### src/rtl/tile_addr_gen_pkg.sv
// Shared definitions for the tile address generator and its nested counter.
// Holds the FSM state encoding and the default loop extents.
// The counter instance must be built with the same N*_MAX values as the generator.
package tile_addr_gen_pkg;

    typedef enum logic [2:0] {
        ST_IDLE,
        ST_CLEAN,
        ST_PRIME,
        ST_RUN,
        ST_DRAIN
    } state_t;

    localparam int N0_MAX_DEF = 4;
    localparam int N1_MAX_DEF = 2;
    localparam int N2_MAX_DEF = 2;
    localparam int N3_MAX_DEF = 3;

endpackage

### src/rtl/tile_addr_gen_if.sv
// Address stream toward the tile buffer read port.
// Latency: n/a (wiring only).
// Backpressure: addr/addr_valid/addr_last held by the master while addr_valid & ~addr_ready.
// Ports: addr (AW), addr_valid, addr_last from master; addr_ready from slave.
interface tile_addr_gen_if #(
    parameter int AW = 32
);
    logic [AW-1:0] addr;
    logic          addr_valid;
    logic          addr_ready;
    logic          addr_last;

    modport master (output addr, output addr_valid, output addr_last, input addr_ready);
    modport slave  (input addr, input addr_valid, input addr_last, output addr_ready);
endinterface

### src/rtl/tile_addr_gen_addr_pipe2.sv
// Two-stage multiply-add pipeline turning an index tuple into a linear address.
// Latency: capture edge loads s1, next moving edge loads s2 (addr_valid).
// Backpressure: both stages move only when adv = ~s2_valid | addr_ready.
// Ports: clk, rst; capture/last_in + cnt0..3 + base/strides in; addr_ready in;
//        adv, addr, addr_valid, addr_last out.
module addr_pipe2 #(
    parameter int CW = 16,
    parameter int AW = 32
) (
    input  logic          clk,
    input  logic          rst,
    input  logic          capture,
    input  logic          last_in,
    input  logic [CW-1:0] cnt0,
    input  logic [CW-1:0] cnt1,
    input  logic [CW-1:0] cnt2,
    input  logic [CW-1:0] cnt3,
    input  logic [AW-1:0] base,
    input  logic [AW-1:0] stride1,
    input  logic [AW-1:0] stride2,
    input  logic [AW-1:0] stride3,
    input  logic          addr_ready,
    output logic          adv,
    output logic [AW-1:0] addr,
    output logic          addr_valid,
    output logic          addr_last
);

    logic          s1_valid;
    logic          s1_last;
    logic [AW-1:0] p_hi;
    logic [AW-1:0] p_lo;
    logic [AW-1:0] p_hi_n;
    logic [AW-1:0] p_lo_n;

    assign adv = ~addr_valid | addr_ready;

    // Split the sum so each stage carries at most two products.
    always_comb begin
        p_hi_n = AW'(cnt3) * stride3 + AW'(cnt2) * stride2;
        p_lo_n = base + AW'(cnt1) * stride1 + AW'(cnt0);
    end

    always_ff @(posedge clk) begin
        if (rst) begin
            s1_valid   <= 1'b0;
            s1_last    <= 1'b0;
            p_hi       <= '0;
            p_lo       <= '0;
            addr       <= '0;
            addr_valid <= 1'b0;
            addr_last  <= 1'b0;
        end else if (adv) begin
            s1_valid <= capture;
            if (capture) begin
                p_hi    <= p_hi_n;
                p_lo    <= p_lo_n;
                s1_last <= last_in;
            end
            addr_valid <= s1_valid;
            // last must fall with valid once the final address has left.
            addr_last  <= s1_valid & s1_last;
            if (s1_valid) begin
                addr <= p_hi + p_lo;
            end
        end
    end

endmodule

### src/rtl/tile_addr_gen.sv
// Read-address generator driving an external 4-level nested counter.
// Latency: first addr_valid 4 edges after the edge sampling start, then one address per clock.
// Backpressure: addr_ready low freezes the pipe and withholds cnt_ena, so the tuple is held.
// Ports: clk, rst, start, base_addr, stride1..3, cnt0..3 in; cnt_ena, cnt_clean, busy, done out;
//        aif (master) carries addr/addr_valid/addr_last/addr_ready.
module tile_addr_gen
    import tile_addr_gen_pkg::*;
#(
    parameter int CW     = 16,
    parameter int AW     = 32,
    parameter int N0_MAX = N0_MAX_DEF,
    parameter int N1_MAX = N1_MAX_DEF,
    parameter int N2_MAX = N2_MAX_DEF,
    parameter int N3_MAX = N3_MAX_DEF
) (
    input  logic                clk,
    input  logic                rst,
    input  logic                start,
    input  logic [AW-1:0]       base_addr,
    input  logic [AW-1:0]       stride1,
    input  logic [AW-1:0]       stride2,
    input  logic [AW-1:0]       stride3,
    input  logic [CW-1:0]       cnt0,
    input  logic [CW-1:0]       cnt1,
    input  logic [CW-1:0]       cnt2,
    input  logic [CW-1:0]       cnt3,
    output logic                cnt_ena,
    output logic                cnt_clean,
    output logic                busy,
    output logic                done,
    tile_addr_gen_if.master     aif
);

    state_t        state;
    state_t        state_n;
    logic [AW-1:0] base_q;
    logic [AW-1:0] s1_q;
    logic [AW-1:0] s2_q;
    logic [AW-1:0] s3_q;
    logic          adv;
    logic          capture;
    logic          is_last;
    logic          fin_hs;

    assign is_last = (cnt0 == CW'(N0_MAX - 1)) && (cnt1 == CW'(N1_MAX - 1)) &&
                     (cnt2 == CW'(N2_MAX - 1)) && (cnt3 == CW'(N3_MAX - 1));
    assign fin_hs  = aif.addr_valid & aif.addr_ready & aif.addr_last;

    always_ff @(posedge clk) begin
        if (rst) begin
            state  <= ST_IDLE;
            busy   <= 1'b0;
            done   <= 1'b0;
            base_q <= '0;
            s1_q   <= '0;
            s2_q   <= '0;
            s3_q   <= '0;
        end else begin
            state <= state_n;
            done  <= (state == ST_DRAIN) && fin_hs;
            if (state == ST_IDLE && start) begin
                busy   <= 1'b1;
                base_q <= base_addr;
                s1_q   <= stride1;
                s2_q   <= stride2;
                s3_q   <= stride3;
            end else if (state == ST_DRAIN && fin_hs) begin
                busy <= 1'b0;
            end
        end
    end

    // In RUN the counter advance is tied combinationally to the pipe moving,
    // so a tuple is consumed exactly when it is captured.
    always_comb begin
        state_n   = state;
        cnt_ena   = 1'b0;
        cnt_clean = 1'b0;
        capture   = 1'b0;
        unique case (state)
            ST_IDLE:  if (start) state_n = ST_CLEAN;
            ST_CLEAN: begin
                cnt_clean = 1'b1;
                state_n   = ST_PRIME;
            end
            ST_PRIME: begin
                cnt_ena = 1'b1;
                state_n = ST_RUN;
            end
            ST_RUN: begin
                if (adv) begin
                    capture = 1'b1;
                    if (is_last) state_n = ST_DRAIN;
                    else         cnt_ena = 1'b1;
                end
            end
            ST_DRAIN: if (fin_hs) state_n = ST_IDLE;
            default:  state_n = ST_IDLE;
        endcase
    end

    addr_pipe2 #(.CW(CW), .AW(AW)) u_pipe (
        .clk        (clk),
        .rst        (rst),
        .capture    (capture),
        .last_in    (is_last),
        .cnt0       (cnt0),
        .cnt1       (cnt1),
        .cnt2       (cnt2),
        .cnt3       (cnt3),
        .base       (base_q),
        .stride1    (s1_q),
        .stride2    (s2_q),
        .stride3    (s3_q),
        .addr_ready (aif.addr_ready),
        .adv        (adv),
        .addr       (aif.addr),
        .addr_valid (aif.addr_valid),
        .addr_last  (aif.addr_last)
    );

endmodule

### src/flat_wrapper.sv
// flat-port wrapper written by rule: the top's interface ports become plain ports
module tile_addr_gen_flat import tile_addr_gen_pkg::*;
#(
    parameter int CW     = 16,
    parameter int AW     = 32,
    parameter int N0_MAX = N0_MAX_DEF,
    parameter int N1_MAX = N1_MAX_DEF,
    parameter int N2_MAX = N2_MAX_DEF,
    parameter int N3_MAX = N3_MAX_DEF
)
  (clk, rst, start, base_addr, stride1, stride2, stride3, cnt0, cnt1, cnt2, cnt3, cnt_ena, cnt_clean, busy, done, aif_addr, aif_addr_valid, aif_addr_last, aif_addr_ready);
  tile_addr_gen_if #(.AW(AW)) aif_i ();
  input  logic clk;
  input  logic rst;
  input  logic start;
  input  logic [AW-1:0] base_addr;
  input  logic [AW-1:0] stride1;
  input  logic [AW-1:0] stride2;
  input  logic [AW-1:0] stride3;
  input  logic [CW-1:0] cnt0;
  input  logic [CW-1:0] cnt1;
  input  logic [CW-1:0] cnt2;
  input  logic [CW-1:0] cnt3;
  output logic cnt_ena;
  output logic cnt_clean;
  output logic busy;
  output logic done;
  output wire logic [$bits(aif_i.addr)-1:0] aif_addr;
  output wire logic [$bits(aif_i.addr_valid)-1:0] aif_addr_valid;
  output wire logic [$bits(aif_i.addr_last)-1:0] aif_addr_last;
  input wire logic [$bits(aif_i.addr_ready)-1:0] aif_addr_ready;
  assign aif_addr = aif_i.addr;
  assign aif_addr_valid = aif_i.addr_valid;
  assign aif_addr_last = aif_i.addr_last;
  assign aif_i.addr_ready = aif_addr_ready;
  tile_addr_gen #(.CW(CW), .AW(AW), .N0_MAX(N0_MAX), .N1_MAX(N1_MAX), .N2_MAX(N2_MAX), .N3_MAX(N3_MAX)) u_core (.clk(clk), .rst(rst), .start(start), .base_addr(base_addr), .stride1(stride1), .stride2(stride2), .stride3(stride3), .cnt0(cnt0), .cnt1(cnt1), .cnt2(cnt2), .cnt3(cnt3), .cnt_ena(cnt_ena), .cnt_clean(cnt_clean), .busy(busy), .done(done), .aif(aif_i));
endmodule
### config.mk
export PLATFORM = asap7
export DESIGN_NAME = tile_addr_gen_flat
export DESIGN_NICKNAME = d
export VERILOG_FILES = /design/src/rtl/tile_addr_gen_pkg.sv /design/src/rtl/tile_addr_gen_if.sv /design/src/rtl/tile_addr_gen_addr_pipe2.sv /design/src/rtl/tile_addr_gen.sv /design/src/flat_wrapper.sv
export SDC_FILE = /design/constraint.sdc
export NUM_CORES = 2
export LEC_CHECK = 0
export BUFFER_PORTS_ARGS = -buffer_cell BUFx2_ASAP7_75t_R
export CORE_MARGIN = 1.2
export CORE_UTILIZATION = 30
export CORNER = BC
export CTS_BUF_LIST = BUFx2_ASAP7_75t_R BUFx4_ASAP7_75t_R BUFx8_ASAP7_75t_R
export CTS_CLUSTER_DIAMETER = 30
export CTS_CLUSTER_SIZE = 8
export DETAILED_ROUTE_END_ITERATION = 10
export GPL_ROUTABILITY_DRIVEN = 0
export SLEW_MARGIN = 20
export SYNTH_ARGS = -nofsm -noshare
export SYNTH_HDL_FRONTEND = slang
export SYNTH_HIERARCHICAL = 1
export SYNTH_MINIMUM_KEEP_SIZE = 0
export SYNTH_SLANG_ARGS = --single-unit
### constraint.sdc
# times in ps, capacitances in fF
create_clock -name clk -period 2150 [get_ports clk]
set_input_delay 322.5 -clock clk [delete_from_list [all_inputs] [get_ports clk]]
set_output_delay 322.5 -clock clk [all_outputs]
set_load 1 [all_outputs]
=== After elaboration in Yosys (flattened, before gate mapping) ===
Cells that the tools add are included.

* Bits in registers: 233
* Bits of input ports: 196
* Word-level logic and storage cells: 61

* Add/sub/neg operators: 4
* Multiply operators: 3
* Equality and inequality tests: 12
* Mux-type cells: 13
* Bitwise logic cells: 5
* Reduce and logical (&&, ||, !) cells: 10

{| class="wikitable"
|+ Operators with widths
! cell !! number
|-
| adder 32 bit || 3
|-
| multiplier 16 x 32 -> 32 bit || 3
|-
| adder 32 x 16 -> 32 bit || 1
|-
| == test 16 x 1 -> 1 bit, second input constant || 2
|-
| == test 16 x 2 -> 1 bit, second input constant || 2
|-
| case mux 3 bit (5 select lines) || 1
|-
| two-way mux 3 bit || 4
|-
| two-way mux 1 bit || 7
|-
| == test 3 x 2 -> 1 bit, second input constant || 2
|-
| logical AND 1 bit || 5
|-
| inequality test 2 x 1 -> 1 bit, second input constant || 2
|-
| inequality test 2 bit, second input constant || 2
|-
| AND reduction 2 bit || 2
|-
| AND reduction 4 bit || 1
|-
| bitwise AND 1 bit || 3
|-
| == test 3 x 1 -> 1 bit, second input constant || 1
|-
| == test 3 bit, second input constant || 1
|-
| zero test 3 bit || 1
|-
| case mux 1 bit (2 select lines) || 1
|-
| nonzero test 2 bit || 1
|-
| NOT 1 bit || 1
|-
| OR 1 bit || 1
|}

=== Depth between registers and ports, before layout ===
* Depth after elaboration: 7
* Mapped depth: 30
* Depth with buffers taken out: 28

=== Modules after synthesis ===
The synthesis kept the hierarchy.

{| class="wikitable"
|+ By module, submodules not included
! module !! times used !! cells each !! area an instance (um2) !! sequential area each (um2)
|-
| addr_pipe2 || 1 || 5454 || 574.802 || 29.160
|-
| tile_addr_gen || 1 || 630 || 81.269 || 38.783
|}

=== Worst setup path before layout ===
Ideal clock, no wire load.

* Path kind: input -> register
* Start: input cnt2[0]
* End: register u_core.u_pipe.p_hi[28]
* Arrival time: 996.6 ps
* Required time: 2139.9 ps
* Setup slack: 1143.3 ps
* Stages on the path: 29
* Cells stage by stage: BUFx2 > BUFx2 > BUFx2 > AND2x2 > FAx1 > INVx1 > FAx1 > INVx1 > FAx1 > INVx1 > FAx1 > INVx1 > FAx1 > INVx1 > FAx1 > INVx1 > FAx1 > INVx1 > FAx1 > XOR2x2 > NAND2x1 > OR3x1 > OA211x2 > AO211x2 > OR4x1 > AO22x1 > AO21x1 > XNOR2x1 > OA211x2

* Cells in the longest elaborated chain, start to end: 2

{| class="wikitable"
|+ Ends and longest elaborated chain
! item !! RTL line !! RTL
|-
| from (decl) || flat_wrapper.sv:22 || <nowiki>input logic [CW-1:0] cnt2;</nowiki>
|-
| multiplier 16 x 32 -> 32 bit || tile_addr_gen_addr_pipe2.sv:40 || <nowiki>p_hi_n = AW'(cnt3) * stride3 + AW'(cnt2) * stride2;</nowiki>
|-
| adder 32 bit || tile_addr_gen_addr_pipe2.sv:40 ||
|-
| to (signal assigned) || tile_addr_gen_addr_pipe2.sv:56 || <nowiki>p_hi <= p_hi_n;</nowiki>
|-
| to (decl) || tile_addr_gen_addr_pipe2.sv:31 || <nowiki>logic [AW-1:0] p_hi;</nowiki>
|}

Every way passes these cells.
A chain may end at the register's enable or synchronous reset.

=== Final worst setup path ===
* Start: input cnt3[2]
* End: register u_core.u_pipe.p_hi[31]

* Cells in the longest elaborated chain, start to end: 2

{| class="wikitable"
|+ Ends and longest elaborated chain
! item !! RTL line !! RTL
|-
| from (decl) || flat_wrapper.sv:23 || <nowiki>input logic [CW-1:0] cnt3;</nowiki>
|-
| multiplier 16 x 32 -> 32 bit || tile_addr_gen_addr_pipe2.sv:40 ||
|-
| adder 32 bit || tile_addr_gen_addr_pipe2.sv:40 ||
|}

Every way passes these cells.

==> summary.md <==
| Metric | Value |
|---|---|
| DP HPWL | 13.42 mm |
| Routed vias | 43.70k |
| Most used cell, CP | FAx1 |
| Antenna Violating Nets Remaining | 0 |
| Clock-pin slew on the worst setup and hold paths | 11 ps |
| Setup tns final | 0 ps |
| #FFs+latches synth | 233 |
| Syn_nets | 7,287 |
| Num rows | 172 |
| Worst path max stage delay | 99 ps |
| Crit path max-delay family | adder cells |
| Die area | 2417 µm² |
| Worst Path Max Fanout | 32 |
| Max Clock Skew | 5.870 ps |
| Synth area leader | FAx1 |
| CP max-delay cell | FAx1 |
| Maxcap violations | 0 |
| TritonCTS buffer count | 35 |
| Final nets | 7,262 |
| Cell area after layout | 669.5 µm² |
| Data arrival, critical path | 1070 ps |
| First-pass GRT wire length | 24.83 mm |
| Largest net degree at the start of global routing | 103 |
| Startpoint types | input port |
| Slew @ Worst Pin | 276.0 ps |
| Commonest non-fill, non-tap cell in the layout | INVx1 |
| Die H | 49.16 µm |
| Pre-CTS setup slack | 1075 ps |
| Final wirelength | 16.30 mm |
| Hold EP | u_core/busy |
| Placed cell areas | 663.0 µm² |
| Setup ws final | 1133 ps |
| Hold WC Path Type | flip-flop to flip-flop |
| Hold_buf cts | 0 |
| Post-synth cell types | 44 |
| DR pass1 iterations | 5 |
| Main flop type after synthesis | DFFHQNx1 |
| R2r endpoint | u_core/u_pipe/p_hi[31] |
| Detailed router's first-iteration violation count | 1,426 |
| Clock sinks | 233 |
| WS Path Type | input port to flip-flop |
| FF-to-FF path depth | 26 |
| Unrepaired setup endpoints after global routing | no |
| Final Max Tran Viols | 0 |
| Fmax | 0.9834 GHz |
| Routed len/inst | 2.510 µm |
| Fin crit period | 1017 ps |
| Post-synth ARST share | 0% |
| Starting Density | 30.24% |
| Hold_sp | u_core/busy |
| Status | completed |
| Syn-to-layout area delta | 2.047% |
| CP bufs+invs | 5 |
| Cell Area, Synth | 656.1 µm² |
| Crit-path cells | BUFx2, NAND2x1, FAx1, FAx1, INVx1, FAx1, XNOR2x2, FAx1, INVx1, FAx1, INVx1, FAx1, INVx1, FAx1, OA211x2, AOI221x1, OA211x2, AO221x2, AO21x2, AO21x2, AO221x1, AOI21x1, OR3x1, AOI21x1 |
| CTS resizes | 0 |
| Most frequent cells in the layout | 1,907 x INVx1, 1,060 x AND2x2, 1,007 x FAx1 |
| H-tree depth | 2 |
| Final setup violation count | 0 |
| Synth top area share | 31.33% |
| Fin. Hold Viols | 0 |
| Post-CTS setup repair buffer count | 0 |
| Antenna cells | 0 |
| Worst slew margin | 13.76% |
| IO Count | 234 |
| Core area | 2169 µm² |
| Vias in the first global route | 42.78k |
| Min-Delay Path Depth | 2 |
| CTS tree | done |
| Total global routing overflow | 0 |
| Crit end category | flip-flop |
| Critical path origin | cnt3[2] |
| WP data required | 2203 ps |
| Seq/Total Area, Yosys | 10.36% |
| CTS root buffer | BUFx8 |
| Synth warnings | 34 |
| Worst skew pair latency | 68 ps |
| Die Wd | 49.16 µm |
| DR vias/cell | 6.731 |
| Reg2reg setup slack | 1346 ps |
| Final critical-path share of the clock period | 47.30% |
| GRT Overall Usage | 8.123% |
| # port buffers | 233 |
| Most area-consuming cells after synthesis | FAx1 31%, AND2x2 14%, INVx1 13%, DFFHQNx1 10%, XNOR2x2 6.1% |
| Ratio of cells with drive above 1 in the final layout | 35.36% |
| Max clock buf depth | 3 |
| Launching point of the worst reg2reg path | u_core/s2_q[0] |
| Cell count after synthesis | 6,084 |
| Drt drc | 0 |
| Syn avg cell area | 0.1078 µm² |
==> cells in the mapped netlist, types with 3 or more instances <==
| master | n |
|---|---|
| INVx1 | 1909 |
| AND2x2 | 1060 |
| FAx1 | 1007 |
| NAND2x1 | 413 |
| BUFx2 | 272 |
| XNOR2x2 | 250 |
| DFFHQNx1 | 233 |
| OA211x2 | 225 |
| XOR2x2 | 137 |
| MAJx2 | 78 |
| AND3x1 | 66 |
| AO21x1 | 64 |
| NOR2x1 | 60 |
| OR2x2 | 48 |
| OA21x2 | 42 |
| AOI21x1 | 27 |
| OR3x1 | 27 |
| OR4x1 | 23 |
| AND4x1 | 18 |
| BUFx6f | 16 |
| OAI21x1 | 15 |
| BUFx3 | 14 |
| OR5x1 | 12 |
| AO22x1 | 8 |
| AOI211x1 | 8 |
| AO32x1 | 6 |
| OA22x2 | 5 |
| OAI22x1 | 5 |
| XNOR2x1 | 5 |
| AND5x1 | 4 |
| AO221x1 | 3 |
| AOI22x1 | 3 |
| NOR3x1 | 3 |
| OA222x2 | 3 |
| OA31x2 | 3 |
==> worst reg2reg max path: cells and delay by family (launching register included) <==
kind                       cells  stage delay [ps]
DFF                            1               45
and+or+nand+nor                3              104
buffers and inverters          6              135
AOI/OAI and AO/OA              9              219
adders and majority gates      6              239
xor gates and xnor gates       2               49
==> sequential cells by signal (all words and copies together) (netlist names) <==
| name | count |
|---|---|
| u_core/u_pipe/s1_valid | 1 |
| u_core/u_pipe/p_hi | 32 |
| u_core/u_pipe/addr_last | 1 |
| u_core/state | 3 |
| u_core/done | 1 |
| u_core/busy | 1 |
| u_core/u_pipe/s1_last | 1 |
| u_core/s1_q | 32 |
| u_core/s3_q | 32 |
| u_core/u_pipe/addr | 32 |
| u_core/base_q | 32 |
| u_core/u_pipe/p_lo | 32 |
| u_core/u_pipe/addr_valid | 1 |
| u_core/s2_q | 32 |
==> through the flow <==
| stage | hold slack [ps] | util [%] | std cells |
|---|---|---|---|
| floorplan | 43.83 | - | 6084 |
| global placement | 45.28 | 30.56 | 6453 |
| detailed placement | 46.01 | 30.56 | 6453 |
| CTS | 46.41 | 30.86 | 6492 |
| global route | 48.08 | 30.86 | 6492 |
| finish | 47.09 | 30.86 | 6492 |
==> logic make-up after synthesis <==
family	after synthesis	share of synthesized area, %
simple gates	1737	23.38
xor+xnor	392	9.594
fa+ha+maj	1085	32.89
compound gates	425	7.480
buf+inv	2212	16.30
flops	233	10.36
==> how the worst max path moves through the flow <==
stage | end | slack [ps] | cells past startpoint
after detailed placement | u_core/u_pipe/p_hi[28] | 1075 | 27
after global placement | u_core/u_pipe/p_hi[27] | 1078 | 27
after global routing | u_core/u_pipe/p_hi[27] | 1111 | 27
final | u_core/u_pipe/p_hi[31] | 1133 | 24
after floorplan | u_core/u_pipe/p_hi[28] | 1143 | 29
after CTS | u_core/u_pipe/p_hi[31] | 1150 | 24
==> layout make-up <==
| class | count | area [µm²] |
|---|---|---|
| tap | 431 | 12.57 |
| timing repair buffer | 240 | 17.66 |
| clock inverter | 3 | 0.2916 |
| clock buffer | 36 | 6.197 |
| fill | 10210 | 1500 |
| inverter | 1910 | 83.60 |
| multi-input combinational | 3639 | 481.2 |
| sequential | 233 | 67.94 |
==> metal layers <==
| metal | routed length, µm | vias to the layer above | track usage (%) | share of wire, % |
|---|---|---|---|---|
| M7 | 0 | - | 0 | 0 |
| M6 | 1 | 0 | 0 | 0.0061 |
| M5 | 316 | 2 | 1.059 | 1.9 |
| M4 | 1919 | 229 | 2.500 | 12 |
| M3 | 7840 | 2829 | 16.14 | 48 |
| M2 | 6217 | 25600 | 19.86 | 38 |
| M1 | - | 15040 | - | - |
Power is not shown: default switching activity piles up to over one toggle a cycle in this logic, so the estimate is an artifact.
